==> config.mk <==
export PLATFORM = ihp-sg13g2
export DESIGN_NAME = av_burst_master
export DESIGN_NICKNAME = d
export VERILOG_FILES = /design/src/rtl/av_burst_master_pkg.sv /design/src/rtl/av_burst_master.sv
export SDC_FILE = /design/constraint.sdc
export NUM_CORES = 1
export LEC_CHECK = 0
export BUFFER_PORTS_ARGS = -buffer_cell sg13g2_buf_2
export CORE_ASPECT_RATIO = 1.75
export CORE_MARGIN = 20
export CORE_UTILIZATION = 50
export CTS_CLUSTER_SIZE = 5
export DETAILED_ROUTE_END_ITERATION = 12
export PLACE_DENSITY = 0.87
export SYNTH_ARGS = -nofsm -noshare
export SYNTH_HDL_FRONTEND = slang
export SYNTH_SLANG_ARGS = --single-unit
export TNS_END_PERCENT = 10
==> constraint.sdc <==
create_clock -name av_clk_i -period 3.3 [get_ports av_clk_i]
set_clock_uncertainty 0.15 [all_clocks]
set_input_delay 0.33 -clock av_clk_i [delete_from_list [all_inputs] [get_ports av_clk_i]]
set_output_delay 0.33 -clock av_clk_i [all_outputs]
set_load 0.03 [all_outputs]
==> src/rtl/av_burst_master_pkg.sv <==
// av_burst_master_pkg: shared Avalon burst-master FSM states and response codes.
package av_burst_master_pkg;
    typedef enum logic [2:0] {
        ST_IDLE,
        ST_WR_BURST,
        ST_RD_REQ,
        ST_RD_DATA,
        ST_DONE
    } state_t;
    localparam logic [1:0] AV_RESP_OKAY = 2'b00;
endpackage

==> src/rtl/av_burst_master.sv <==
// av_burst_master: one command in, one Avalon-MM burst out; write beats from a
// valid/ready stream, read beats returned as a valid-only stream.
module av_burst_master
    import av_burst_master_pkg::*;
#(
    parameter int dw     = 32,
    parameter int aw     = 32,
    parameter int burstw = 8
) (
    input  logic              av_clk_i,
    input  logic              av_rst_i,
    input  logic              cmd_valid_i,
    output logic              cmd_ready_o,
    input  logic              cmd_write_i,
    input  logic [aw-1:0]     cmd_address_i,
    input  logic [burstw-1:0] cmd_burstcount_i,
    input  logic [dw-1:0]     wr_data_i,
    input  logic [dw/8-1:0]   wr_be_i,
    input  logic              wr_valid_i,
    output logic              wr_ready_o,
    output logic [dw-1:0]     rd_data_o,
    output logic              rd_valid_o,
    output logic              done_o,
    output logic              err_o,
    output logic [aw-1:0]     av_address_o,
    output logic [burstw-1:0] av_burstcount_o,
    output logic [dw-1:0]     av_writedata_o,
    output logic [dw/8-1:0]   av_byteenable_o,
    output logic              av_write_o,
    output logic              av_read_o,
    input  logic              av_waitrequest_i,
    input  logic              av_readdatavalid_i,
    input  logic [1:0]        av_response_i,
    input  logic [dw-1:0]     av_readdata_i
);
    localparam logic [aw-1:0] ADDR_MASK = ~aw'(dw/8 - 1);

    state_t            r_state, w_next;
    logic [aw-1:0]     r_addr;
    logic [burstw-1:0] r_count, r_beat_cnt;
    logic              r_err, r_rd_valid;
    logic [dw-1:0]     r_rd_data;
    logic              w_accept, w_wr_beat, w_rd_beat, w_last, w_stray;

    assign w_accept  = (r_state == ST_IDLE) & cmd_valid_i;
    assign w_wr_beat = (r_state == ST_WR_BURST) & wr_valid_i & ~av_waitrequest_i;
    assign w_rd_beat = (r_state == ST_RD_DATA) & av_readdatavalid_i;
    assign w_stray   = (r_state != ST_RD_DATA) & av_readdatavalid_i;
    assign w_last    = r_beat_cnt == burstw'(1);

    always_ff @(posedge av_clk_i or posedge av_rst_i)
        if (av_rst_i) r_state <= ST_IDLE;
        else          r_state <= w_next;

    always_comb begin
        w_next = r_state;
        case (r_state)
            ST_IDLE:     if (cmd_valid_i)
                             w_next = (cmd_burstcount_i == '0) ? ST_DONE :
                                      cmd_write_i ? ST_WR_BURST : ST_RD_REQ;
            ST_WR_BURST: if (w_wr_beat && w_last) w_next = ST_DONE;
            ST_RD_REQ:   if (!av_waitrequest_i) w_next = ST_RD_DATA;
            ST_RD_DATA:  if (w_rd_beat && w_last) w_next = ST_DONE;
            default:     w_next = ST_IDLE;
        endcase
    end

    always_comb begin
        cmd_ready_o     = r_state == ST_IDLE;
        av_write_o      = (r_state == ST_WR_BURST) & wr_valid_i;
        wr_ready_o      = (r_state == ST_WR_BURST) & wr_valid_i & ~av_waitrequest_i;
        av_read_o       = r_state == ST_RD_REQ;
        done_o          = r_state == ST_DONE;
        av_writedata_o  = (r_state == ST_WR_BURST) ? wr_data_i : '0;
        av_byteenable_o = (r_state == ST_WR_BURST) ? wr_be_i :
                          (r_state == ST_RD_REQ) ? '1 : '0;
    end

    // Stray read beats and errored responses both land in the sticky error;
    // the set is ordered after the accept-clear so a same-cycle stray wins.
    always_ff @(posedge av_clk_i or posedge av_rst_i)
        if (av_rst_i) begin
            r_addr     <= '0;
            r_count    <= '0;
            r_beat_cnt <= '0;
            r_err      <= 1'b0;
            r_rd_valid <= 1'b0;
            r_rd_data  <= '0;
        end else begin
            r_rd_valid <= w_rd_beat;
            if (w_rd_beat) r_rd_data <= av_readdata_i;
            if (w_accept) begin
                r_addr     <= cmd_address_i & ADDR_MASK;
                r_count    <= cmd_burstcount_i;
                r_beat_cnt <= cmd_burstcount_i;
            end else if ((w_wr_beat || w_rd_beat) && r_beat_cnt != '0)
                r_beat_cnt <= r_beat_cnt - burstw'(1);
            if (w_accept) r_err <= cmd_burstcount_i == '0;
            if ((w_rd_beat && av_response_i != AV_RESP_OKAY) || w_stray) r_err <= 1'b1;
        end

    assign av_address_o    = r_addr;
    assign av_burstcount_o = r_count;
    assign err_o           = r_err;
    assign rd_valid_o      = r_rd_valid;
    assign rd_data_o       = r_rd_data;
endmodule

### Yosys cells after proc, flatten, opt, wreduce, memory -nomap -nowiden

Cells that the tools add are included.

* register bits after elaboration: 83
* latch bits: 0
* memory bits (writable): 0
* bits in read-only memories: 0
* output and inout port bits: 115
* logic and storage cells: 51
* memories: 0

* $add $sub $neg: 1
* multipliers: 0
* div/mod/pow operators: 0
* magnitude comparators: 0
* eq/ne operators: 10
* shift-type cells: 0
* mux-type cells: 14
* bitwise logic cells: 6
* reductions and logical operators: 13

Operator list (number)
* two-way mux 32 bit: 1
* two-way mux 8 bit: 2
* two-way mux 3 bit: 5
* one-hot mux 3 bit (4 select lines): 1
* equality test 8 x 1 -> 1 bit (second input constant): 1
* zero test 8 bit: 1
* two-way mux 4 bit: 2
* nonzero test 8 bit: 1
* subtractor 8 x 1 -> 8 bit (second input constant): 1
* equality test 3 x 2 -> 1 bit (second input constant): 2
* != test 2 bit (second input constant): 3
* nonzero test 2 bit: 3
* bitwise AND 1 bit: 5
* logical AND 1 bit: 4
* AND reduction 4 bit: 1
* equality test 3 x 1 -> 1 bit (second input constant): 1
* equality test 3 bit (second input constant): 1
* zero test 3 bit: 1
* != test 3 x 2 -> 1 bit (second input constant): 1
* logical OR 1 bit: 2
* two-way mux 1 bit: 2
* two-way mux 2 bit: 1
* != test 2 x 1 -> 1 bit (second input constant): 1
* NOT 1 bit: 1

### Depth between registers and ports, before layout

Gate-level depths: netlist (run 1).

* depth in word-level cells: 7
* gate-level depth with buffers: 7

### Worst setup path before layout (run 1)

No wires, ideal clock.

* path type: reg-to-output
* start: register r_state[1]
* end: output port av_byteenable_o[0]
* arrival time: 1.002 ns
* required time: 2.820 ns
* slack: 1.818 ns
* stages on the path, launching flop included: 5
* path through: dfrbpq_1 > buf_8 > inv_1 > nor3_1 > a21o_1

* word-level cells in the longest chain between the ends: 3
* elaborated cells on any way between the ends: 4
* those cells by class: eq/ne (2); mux (2)

Ends and longest elaborated chain
* start: declaration: RTL line av_burst_master.sv:38 `state_t r_state, w_next;`
* start signal: assignment: RTL line av_burst_master.sv:53 `else r_state <= w_next;`
* equality test 3 x 2 -> 1 bit
* net av_read_o: RTL line av_burst_master.sv:30 `output logic av_read_o,`
* two-way mux 4 bit: RTL line av_burst_master.sv:76 `(r_state == ST_RD_REQ) ? '1 : '0;`
* two-way mux 4 bit: RTL line av_burst_master.sv:75 `av_byteenable_o = (r_state == ST_WR_BURST) ? wr_be_i :`
* end: declaration: RTL line av_burst_master.sv:28 `output logic [dw/8-1:0] av_byteenable_o,`

The timed path passes the listed nets, and every way through them passes these cells.

### Worst setup path in the final report (run 1)

* start: register r_state[0]
* end: output port av_byteenable_o[3]

* word-level cells in the longest chain between the ends: 3
* elaborated cells on any way between the ends: 4
* those cells by class: eq/ne (2); mux (2)

Ends and longest elaborated chain (RTL line)
* equality test 3 x 2 -> 1 bit: av_burst_master.sv:76
* two-way mux 4 bit: av_burst_master.sv:76
* two-way mux 4 bit *: av_burst_master.sv:75

Every way passes the cells marked *; elsewhere a longest branch is shown, timed or not.

==> results of run 1 <==
-- sequential cells by signal, indices dropped and copies added (netlist names) --
register,flops
r_beat_cnt,8
r_state,3
rd_data_o,32
rd_valid_o,1
err_o,1
av_burstcount_o,8
av_address_o,30
-- through the flow --
step           cell area [um^2]  total power, mW
2_1_floorplan              6860             3.51
3_3_place_gp               8840             4.07
3_5_place_dp               8840             4.13
4_1_cts                    9660             5.21
5_1_grt                    9660             5.39
6_report                   9660             5.17
-- final timing paths --
kind	endpoint	slack, ns	depth (start not counted)
max in group asynchronous	rd_data_o[8]	2.07	5
max	av_byteenable_o[3]	1.07	8
min	rd_data_o[10]	0.07	2
max reg2reg	rd_data_o[4]	1.52	6
min in group asynchronous	r_beat_cnt[3]	0.16	2
min reg2reg	av_burstcount_o[2]	0.13	2
-- cells in the final DEF (no fill, tap or decap) --
cell,count
a21o_1,7
a21oi_1,6
a221oi_1,3
a22oi_1,4
and2_1,37
and3_1,4
buf_1,33
buf_16,16
buf_2,227
buf_8,1
dfrbpq_1,83
inv_1,25
mux2_1,66
nand2_1,14
nand2_2,1
nand2b_1,4
nand2b_2,1
nand3_1,9
nand4_1,1
nor2_1,10
nor2b_1,2
nor3_1,4
nor4_1,4
o21ai_1,12
or2_1,2
or3_2,1
or4_1,1
tielo,2
-- critical path, stage by stage, from the launching register on --
cell	delay [ns]
dfrbpq_1	0.21
buf_1	0.14
nor2b_1	0.22
and2_1	0.19
buf_1	0.14
buf_1	0.15
buf_1	0.16
a21o_1	0.13
buf_2	0.12
-- layout make-up --
class | instances | area, um^2 | share of cell area
multi-input cells | 193 | 2400 | 0.248
tie cells | 2 | 14.5 | 0.00150
flip-flops and latches | 83 | 4070 | 0.421
clock inverters | 13 | 70.8 | 0.00732
inverters | 12 | 65.3 | 0.00676
clock buffers | 17 | 749 | 0.0776
repair buffers | 260 | 2300 | 0.238
-- power by group through the flow --
stage,Sequential [mW],Clock (mW),Combinational (mW)
floorplan,2.59,0,0.921
global placement,2.21,0,1.86
detailed placement,2.23,0,1.89
CTS,2.22,1.08,1.91
global route,2.26,1.11,2.01
finish,2.22,1.06,1.89
-- metal layers --
metal,track usage,vias to the layer above,share of wire
Metal5,0,-,0
Metal4,0.0119,0,0.070
Metal3,0.126,121,0.36
Metal2,0.276,1469,0.57
Metal1,-,1660,-
-- kinds of logic after synthesis --
| kind of cell | Yosys count | synth area share |
|---|---|---|
| AO/OA/AOI/OAI | 32 | 0.0495 |
| buffers and inverters | 31 | 0.0561 |
| flip-flops | 83 | 0.593 |
| multiplexers | 66 | 0.175 |
| other | 1 | 0.00106 |
| AND/OR/NAND/NOR | 95 | 0.125 |
==> key figures, run 1 <==
Run status
  • Status: finished with violations
  • Failing checks: fanout limit

Detailed routing
  • Avg Vias per Cell: 5.60
  • Metal4 wire len: 1290 um
  • Residual DRC: 0
  • DR vias: approximately 3,300
  • Metal3 wire len: 6710 um
  • Metal2 Routed Length: 10,400 um
  • Router iterations before antenna repair: 4
  • WL per Instance: 31.8 um
  • Overall routed net length: 18,400 um
  • Routed Antenna Nets: 0
  • Iter 0 DRT Violations: 169

STA
  • Fmax achieved: roughly 0.45 GHz
  • Worst rel slew slack: 0.869
  • # setup viols final: 0
  • Worst Max-Slew Pin Slew: 0.328 ns
  • Fin Hold WS: 0.0731 ns
  • Final Hold Viols: 0
  • Setup_tns: 0 ns
  • Pins over their fanout limit: 1
  • RSZ-0062 raised after global routing: false
  • Final Cycle Share: 0.675
  • Crit path time final: 2.23 ns
  • Slew Viols, Final: 0
  • Final worst setup slack: between 1 and 1.5 ns

Logic synthesis
  • Synthesized flop and latch total: a little over 80
  • Most frequent cell after synthesis: dfrbpq_1
  • Synth cell count leaders: 83 x dfrbpq_1, 66 x mux2_1, 37 x and2_1
  • Seq/Total Area, Yosys: 0.593
  • Top cells by area, synth: dfrbpq_1 59%, mux2_1 17%, and2_1 4.9%
  • Ys Warns: 1
  • Top FF cell, synth: dfrbpq_1
  • Syn_area_per_cell: about 22 um^2
  • Post-synth cell types: 28
  • Cells after Synth: 308
  • Post-synth top area share: 0.593
  • Synthesized cell area: 0.00685 mm^2
  • Synth area leader: dfrbpq_1

Clock network
  • CTS clk-pin slew, worst paths: 0.03 ns
  • CTS tree: built
  • Postcts setup bufs: 0
  • Hold buffer count at cts: 0
  • Number of buffers created by CTS: 17
  • H-tree Lvls: 4
  • Root Buffer: buf_8
  • Resize count post-CTS: 0
  • Sink Count: 83
  • Clk Latency, worst-skew pair: 0.29 ns
  • Clock Tree Buf Depth: 2

Layout
  • Synthesis-to-layout area growth: 40.9%
  • Final std cells w/o fill: 580
  • Final Util: 0.724
  • Nets: 686
  • Fillers: 547
  • # diodes: 0
  • Share of post-route cells with drive strength above 1: 0.426

Floorplan
  • Core area: 0.0134 mm^2
  • Die ar.: 0.0250 mm^2
  • Die X: between 100 and 150 um
  • TAP cells: 0
  • Rows: 40
  • Ports: 232
  • DIE HEIGHT: around 190 um
  • Initial core utilization: 0.513

Power
  • Sw frac: 0.312
  • Worst vdd ir: 0.00393 V
  • Sw power: 1.62 mW
  • Part of the power in registers: 0.430
  • PwrDens: 535 mW/mm^2
  • Comb pwr share: 0.365
  • Int Power: 3.56 mW
  • Static leakage: between 300 and 400 nW
  • Clock power share: 0.206

Setup path
  • Worst path required time: 2.82 ns
  • CP max FO: 7
  • Crit start category: flop
  • Crit path kind: reg -> out
  • CP startpoint: r_state[0]
  • RR Startpoint: r_state[0]
  • CP arrival: between 1.5 and 2 ns
  • Critical Path Sink Type: primary output

Place
  • Final HPWL DP: between 15,000 and 20,000 um
  • # placed instances: between 500 and 600
  • Buffers on Ports: 227
  • Setup slack at placement: 1.38 ns
  • GPL Wtd Cong: 0.701

Min path
  • HP Start: av_readdata_i[10]
  • Hold Path Class: in -> reg

Global route
  • First-pass GRT wire length: about 26,000 um
  • Vias in the first global route: 3,222
  • Total track usage: 0.0995
  • Largest net degree at the start of global routing: 17
  • Antenna violations before repair: 0
  • Grt ovf: 0

Job
  • Maxcap violations: 0
Power figures use the tool's default switching activity.
==> run 2: changes to the inputs <==
--- a/config.mk
+++ b/config.mk
@@ -8,10 +8,10 @@
 export BUFFER_PORTS_ARGS = -buffer_cell sg13g2_buf_2
 export CORE_ASPECT_RATIO = 1.75
 export CORE_MARGIN = 20
-export CORE_UTILIZATION = 50
+export CORE_UTILIZATION = 42
 export CTS_CLUSTER_SIZE = 5
 export DETAILED_ROUTE_END_ITERATION = 12
-export PLACE_DENSITY = 0.87
+export PLACE_DENSITY = 0.78
 export SYNTH_ARGS = -nofsm -noshare
 export SYNTH_HDL_FRONTEND = slang
 export SYNTH_SLANG_ARGS = --single-unit
==> constraint.sdc (replaced) <==
create_clock -name av_clk_i -period 2 [get_ports av_clk_i]
set_clock_uncertainty 0.15 [all_clocks]
set_input_delay 0.2 -clock av_clk_i [delete_from_list [all_inputs] [get_ports av_clk_i]]
set_output_delay 0.2 -clock av_clk_i [all_outputs]
set_load 0.03 [all_outputs]
==> key figures, run 2 (same netlist as run 1, synthesis figures left out) <==
Run status
  • Status: finished with violations
  • Failing checks: fanout limit

Layout
  • Final Util: 0.679 (-0.0442)
  • Most frequent cells in the layout: 232 x buf_2, 83 x dfrbpq_1, 72 x dlygate4sd3_1
  • Commonest non-fill, non-tap cell in the layout: buf_2
  • Share of post-route cells with drive strength above 1: 0.387 (-0.0394)
  • Nets: 758 (+10%)
  • # diodes: 0 (unchanged)
  • Synthesis-to-layout area growth: 58.2%
  • Max reg flops: 32 (unchanged)
  • Final std cells w/o fill: 652 (+12%)

Clock network
  • H-tree Lvls: 4 (unchanged)
  • Resize count post-CTS: 0 (unchanged)
  • CTS tree: built
  • Root Buffer: buf_8
  • CTS clk-pin slew, worst paths: 0.03 ns (about the same)
  • Postcts setup bufs: 0 (unchanged)
  • Sink Count: 83 (unchanged)
  • Hold buffer count at cts: 72 (+72)
  • Clk Latency, worst-skew pair: 0.29 ns (about the same)
  • Number of buffers created by CTS: 17 (unchanged)
  • Clock Tree Buf Depth: 2 (unchanged)

Floorplan
  • TAP cells: 0 (unchanged)
  • Ports: 232 (unchanged)
  • Core area: 0.0160 mm^2 (+20%)
  • Die X: 137 um (+6.3%)
  • DIE HEIGHT: 209 um (+7.2%)
  • Die ar.: 0.0285 mm^2 (+14%)
  • Rows: 44 (+10%)
  • Initial core utilization: 0.429 (-0.0840)

Detailed routing
  • DR vias: 3,732 (+15%)
  • WL per Instance: 33.1 um (+4.3%)
  • Iter 0 DRT Violations: 236 (+40%)
  • Metal3 wire len: 7400 um (+10%)
  • Residual DRC: 0 (unchanged)
  • Overall routed net length: 21,600 um (+17%)
  • Metal2 Routed Length: 13,000 um (+25%)
  • Routed Antenna Nets: 0 (unchanged)
  • Avg Vias per Cell: 5.72 (+2.2%)
  • Metal4 wire len: 1190 um (-7.5%)
  • Router iterations before antenna repair: 4 (unchanged)

Global route
  • Total track usage: 0.102 (+0.00286)
  • Antenna violations before repair: 0 (unchanged)
  • Vias in the first global route: 3,619 (+12%)
  • Largest net degree at the start of global routing: 17 (unchanged)
  • First-pass GRT wire length: 30,500 um (+17%)
  • Grt ovf: 0 (unchanged)

Min path
  • Hold Path Class: in -> reg

STA
  • RSZ-0062 raised after global routing: false
  • Fmax achieved: ~0.56 GHz
  • # setup viols final: 0 (unchanged)
  • Pins over their fanout limit: 1 (unchanged)
  • Setup_tns: 0 ns (unchanged)
  • Final Cycle Share: 0.893
  • Worst rel slew slack: 0.873 (+0.00395)
  • Final Hold Viols: 0 (unchanged)
  • Slew Viols, Final: 0 (unchanged)
  • Worst Max-Slew Pin Slew: 0.318 ns (-0.00991 ns)
  • Crit path time final: 1.79 ns

Place
  • GPL Wtd Cong: 0.713 (+1.6%)
  • Final HPWL DP: 16,000 um (+2.5%)
  • # placed instances: 550 (unchanged)
  • Buffers on Ports: 227 (unchanged)

Setup path
  • Worst path required time: 1.65 ns (-1.17 ns)
  • Bufs and invs on worst path: 3 (-2)
  • Worst path most repeated cell: buf_1
  • CP max stage cell: dfrbpq_1
  • CP max stage delay: 0.22 ns (about the same)
  • CP arrival: 1.44 ns (-0.31 ns)
  • Crit path kind: reg -> out
  • Family with the most delay on the worst path: simple AND/OR/NAND/NOR gates
  • CP cell instances: nor2b_1 -> and2_1 -> buf_1 -> buf_1 -> a21o_1 -> buf_2
  • CP max FO: 8 (+1)
  • Critical Path Sink Type: primary output
  • Crit start category: flop

Power
  • PwrDens: 803 mW/mm^2 (+50%)
  • Worst vdd ir: 0.00840 V (+110%)
  • Static leakage: 432 nW (+34%)
  • Total Power: 8.71 mW (+68%)

Job
  • Maxcap violations: 0 (unchanged)
==> run 2: cell type report <==
class	instances	area, um^2
Timing Repair Buffer	332	3480
Clock buffer	17	749
Tie cell	2	14.5
Inverter	12	65.3
Sequential cell	83	4070
Fill cell	695	5120
Multi-Input combinational cell	193	2400
Clock inverter	13	70.8
==> run 2: worst paths after layout <==
check,from,end,slack [ns],cells past startpoint
worst min-delay path,av_response_i[1],err_o,0.05,5
max in group asynchronous,av_rst_i,rd_data_o[12],1.06,4
min in group asynchronous,av_rst_i,rd_data_o[26],0.12,2
worst min register to register,av_burstcount_o[0],av_burstcount_o[0],0.15,2
worst max register to register,r_state[0],rd_data_o[13],0.50,4
worst max-delay path,r_state[0],av_byteenable_o[0],0.21,6
==> run 2: metal layers <==
metal   global-route usage  vias up  part of all wire
Metal2               0.298     1789              0.60
Metal5                   0        -           0.00028
Metal4              0.0106        3             0.055
Metal1                   -     1805                 -
Metal3               0.119      135              0.34
==> run 2: per-stage QoR <==
| stage | setup slack, ns | hold slack, ns | cell area (um^2) |
|---|---|---|---|
| 3_3_place_gp | 0.516 | 0.128 | 8850 |
| 3_5_place_dp | 0.508 | 0.125 | 8850 |
| 2_1_floorplan | 0.00414 | 0.123 | 6860 |
| 4_1_cts | 0.194 | 0.0512 | 10800 |
| 5_1_grt | 0.0815 | 0.0651 | 10800 |
| 6_report | 0.214 | 0.0544 | 10800 |
==> run 2: worst register-to-register path, delay by kind of cell, from the launching register on <==
kind,cells,stage delay (ns)
simple gates,2,0.52
buf+inv,1,0.28
flops,1,0.22
mux,1,0.22
==> run 2: report_power, final <==
part | switching [mW] | internal, mW
Sequential | 0.322 | 3.37
Combinational | 1.89 | 1.36
Clock | 0.548 | 1.21
Total | 2.76 | 5.95
==> run 3: changes to the inputs <==
--- a/config.mk
+++ b/config.mk
@@ -7,11 +7,11 @@
 export LEC_CHECK = 0
 export BUFFER_PORTS_ARGS = -buffer_cell sg13g2_buf_2
 export CORE_ASPECT_RATIO = 1.75
-export CORE_MARGIN = 20
-export CORE_UTILIZATION = 42
+export CORE_UTILIZATION = 46
 export CTS_CLUSTER_SIZE = 5
 export DETAILED_ROUTE_END_ITERATION = 12
-export PLACE_DENSITY = 0.78
+export PLACE_DENSITY = 0.81
+export RECOVER_POWER = 25
 export SYNTH_ARGS = -nofsm -noshare
 export SYNTH_HDL_FRONTEND = slang
 export SYNTH_SLANG_ARGS = --single-unit
==> constraint.sdc (replaced) <==
create_clock -name av_clk_i -period 1.74 [get_ports av_clk_i]
set_clock_uncertainty 0.15 [all_clocks]
set_input_delay 0.174 -clock av_clk_i [delete_from_list [all_inputs] [get_ports av_clk_i]]
set_output_delay 0.174 -clock av_clk_i [all_outputs]
set_load 0.03 [all_outputs]
==> key figures, run 3 (same netlist as run 1, synthesis figures left out) <==
Run status
  • Status: finished with violations
  • Failing checks: fanout limit

Global route
  • Antenna violations before repair: 0 (unchanged)
  • Vias in the first global route: 3,723 (+2.9%)
  • Total track usage: 0.110 (+0.00748)
  • Grt ovf: 0 (unchanged)
  • Largest net degree at the start of global routing: 17 (unchanged)
  • First-pass GRT wire length: 29,300 um (-4.2%)

Place
  • Buffers on Ports: 227 (unchanged)
  • GPL Wtd Cong: 0.572 (-20%)
  • Final HPWL DP: 14,500 um (-9.3%)
  • Area after DPL: 0.00886 mm^2 (+0.12%)

STA
  • Worst Max-Slew Pin Slew: 0.326 ns (+0.00795 ns)
  • Worst rel slew slack: 0.870 (-0.00317)
  • Final Hold Viols: 0 (unchanged)
  • Setup_tns: 0 ns (unchanged)
  • Fin Hold WS: 0.0400 ns (-0.0144 ns)
  • Final Cycle Share: 0.944
  • Fmax achieved: 0.609 GHz
  • # setup viols final: 0 (unchanged)
  • Pins over their fanout limit: 1 (unchanged)
  • Slew Viols, Final: 0 (unchanged)
  • RSZ-0062 raised after global routing: false
  • Crit path time final: roughly 1.6 ns

Floorplan
  • Die ar.: 0.0250 mm^2 (-12%)
  • Rows: 42 (-4.5%)
  • Core area: 0.0146 mm^2 (-8.8%)
  • TAP cells: 0 (unchanged)
  • DIE HEIGHT: 196 um (-6.0%)
  • Die X: 127 um (-6.8%)
  • Ports: 232 (unchanged)
  • Initial core utilization: 0.471 (+0.0416)

Clock network
  • CTS clk-pin slew, worst paths: 0.03 ns (about the same)
  • Number of buffers created by CTS: 17 (unchanged)
  • CTS tree: built
  • H-tree Lvls: 4 (unchanged)
  • Root Buffer: buf_8
  • Clk Latency, worst-skew pair: 0.29 ns (about the same)
  • Postcts setup bufs: 0 (unchanged)
  • Clock Tree Buf Depth: 2 (unchanged)
  • Sink Count: 83 (unchanged)

Layout
  • Commonest non-fill, non-tap cell in the layout: buf_2
  • Final Util: 0.745 (+0.0659)
  • Fillers: 571 (-18%)
  • # diodes: 0 (unchanged)
  • Synthesis-to-layout area growth: 58.2% (unchanged)
  • Nets: 757 (-0.13%)
  • Finished Cell Area: 0.0108 mm^2 (unchanged)
  • Max reg flops: 32 (unchanged)
  • Most frequent cells in the layout: 229 x buf_2, 83 x dfrbpq_1, 72 x dlygate4sd3_1
  • Share of post-route cells with drive strength above 1: 0.387 (+0.000594)

Power
  • Total Power: 9.98 mW (+15%)
  • PwrDens: 920 mW/mm^2 (+15%)
  • Static leakage: 348 nW (-19%)
  • Worst vdd ir: 0.00784 V (-6.7%)

Setup path
  • CP max FO: 8 (unchanged)
  • Critical Path Sink Type: primary output
  • Crit start category: flop
  • Crit path kind: reg -> out
  • CP arrival: 1.32 ns (-0.12 ns)
  • Worst path required time: 1.42 ns (-0.23 ns)

Detailed routing
  • Overall routed net length: 20,000 um (-7.3%)
  • DR vias: 3,593 (-3.7%)
  • WL per Instance: 30.8 um (-7.2%)
  • Routed Antenna Nets: 0 (unchanged)
  • Avg Vias per Cell: 5.52 (-3.6%)
  • Router iterations before antenna repair: 4 (unchanged)
  • Iter 0 DRT Violations: 244 (+3.4%)
  • Residual DRC: 0 (unchanged)

Job
  • Maxcap violations: 0 (unchanged)

Min path
  • Hold Path Class: in -> reg
==> run 3: through the flow <==
stage / std cells / setup WS, ns
3_3_place_gp: 549 / 0.305
5_1_grt: 651 / 0.00284
3_5_place_dp: 549 / 0.261
4_1_cts: 651 / 0.0168
2_1_floorplan: 309 / 0.335
6_report: 651 / 0.0979
==> run 3: final cells by class <==
cell class	instances	area, um^2	share of cell area
multi-input cells	193	2400	0.221
inverters	12	65.3	0.00602
flip-flops and latches	83	4070	0.375
clock inverters	13	70.8	0.00652
tie cells	2	14.5	0.00134
clock buffers	17	749	0.0691
repair buffers	331	3480	0.321
==> run 3: worst max-delay path, cell delays in order, from the launching register on <==
cell	delay, ns
dfrbpq_1	0.24
nor2b_2	0.12
and2_2	0.17
buf_2	0.12
buf_1	0.15
and2_1	0.12
buf_2	0.11
==> run 3: power breakdown <==
group	internal (mW)	switching, mW
clock network	1.40	0.618
registers	3.87	0.356
logic	1.58	2.15
==> run 3: per-layer routing <==
| metal | global-route usage | wire [um] | vias to the layer above |
|---|---|---|---|
| Metal1 | - | - | 1805 |
| Metal2 | 0.325 | 12400 | 1692 |
| Metal5 | 0 | 0 | - |
| Metal4 | 0.00295 | 717 | 0 |
| Metal3 | 0.132 | 6930 | 96 |
==> run 3: what timing repair did <==
action                                  CTS  global route
resized for setup                         1             3
hold endpoints to repair                 79             0
hold buffers                             72             0
endpoints found under the setup margin   16            16
==> run 3: worst paths after layout <==
check	from	to	slack, ns	cells after the start
worst min-delay path	av_response_i[1]	err_o	0.04	5
worst min register to register	av_burstcount_o[2]	av_burstcount_o[2]	0.14	2
min in group asynchronous	av_rst_i	rd_data_o[24]	0.10	2
worst max-delay path	r_state[2]	av_writedata_o[22]	0.1	6
worst max register to register	r_state[2]	r_beat_cnt[5]	0.28	7
max in group asynchronous	av_rst_i	av_address_o[4]	0.79	4
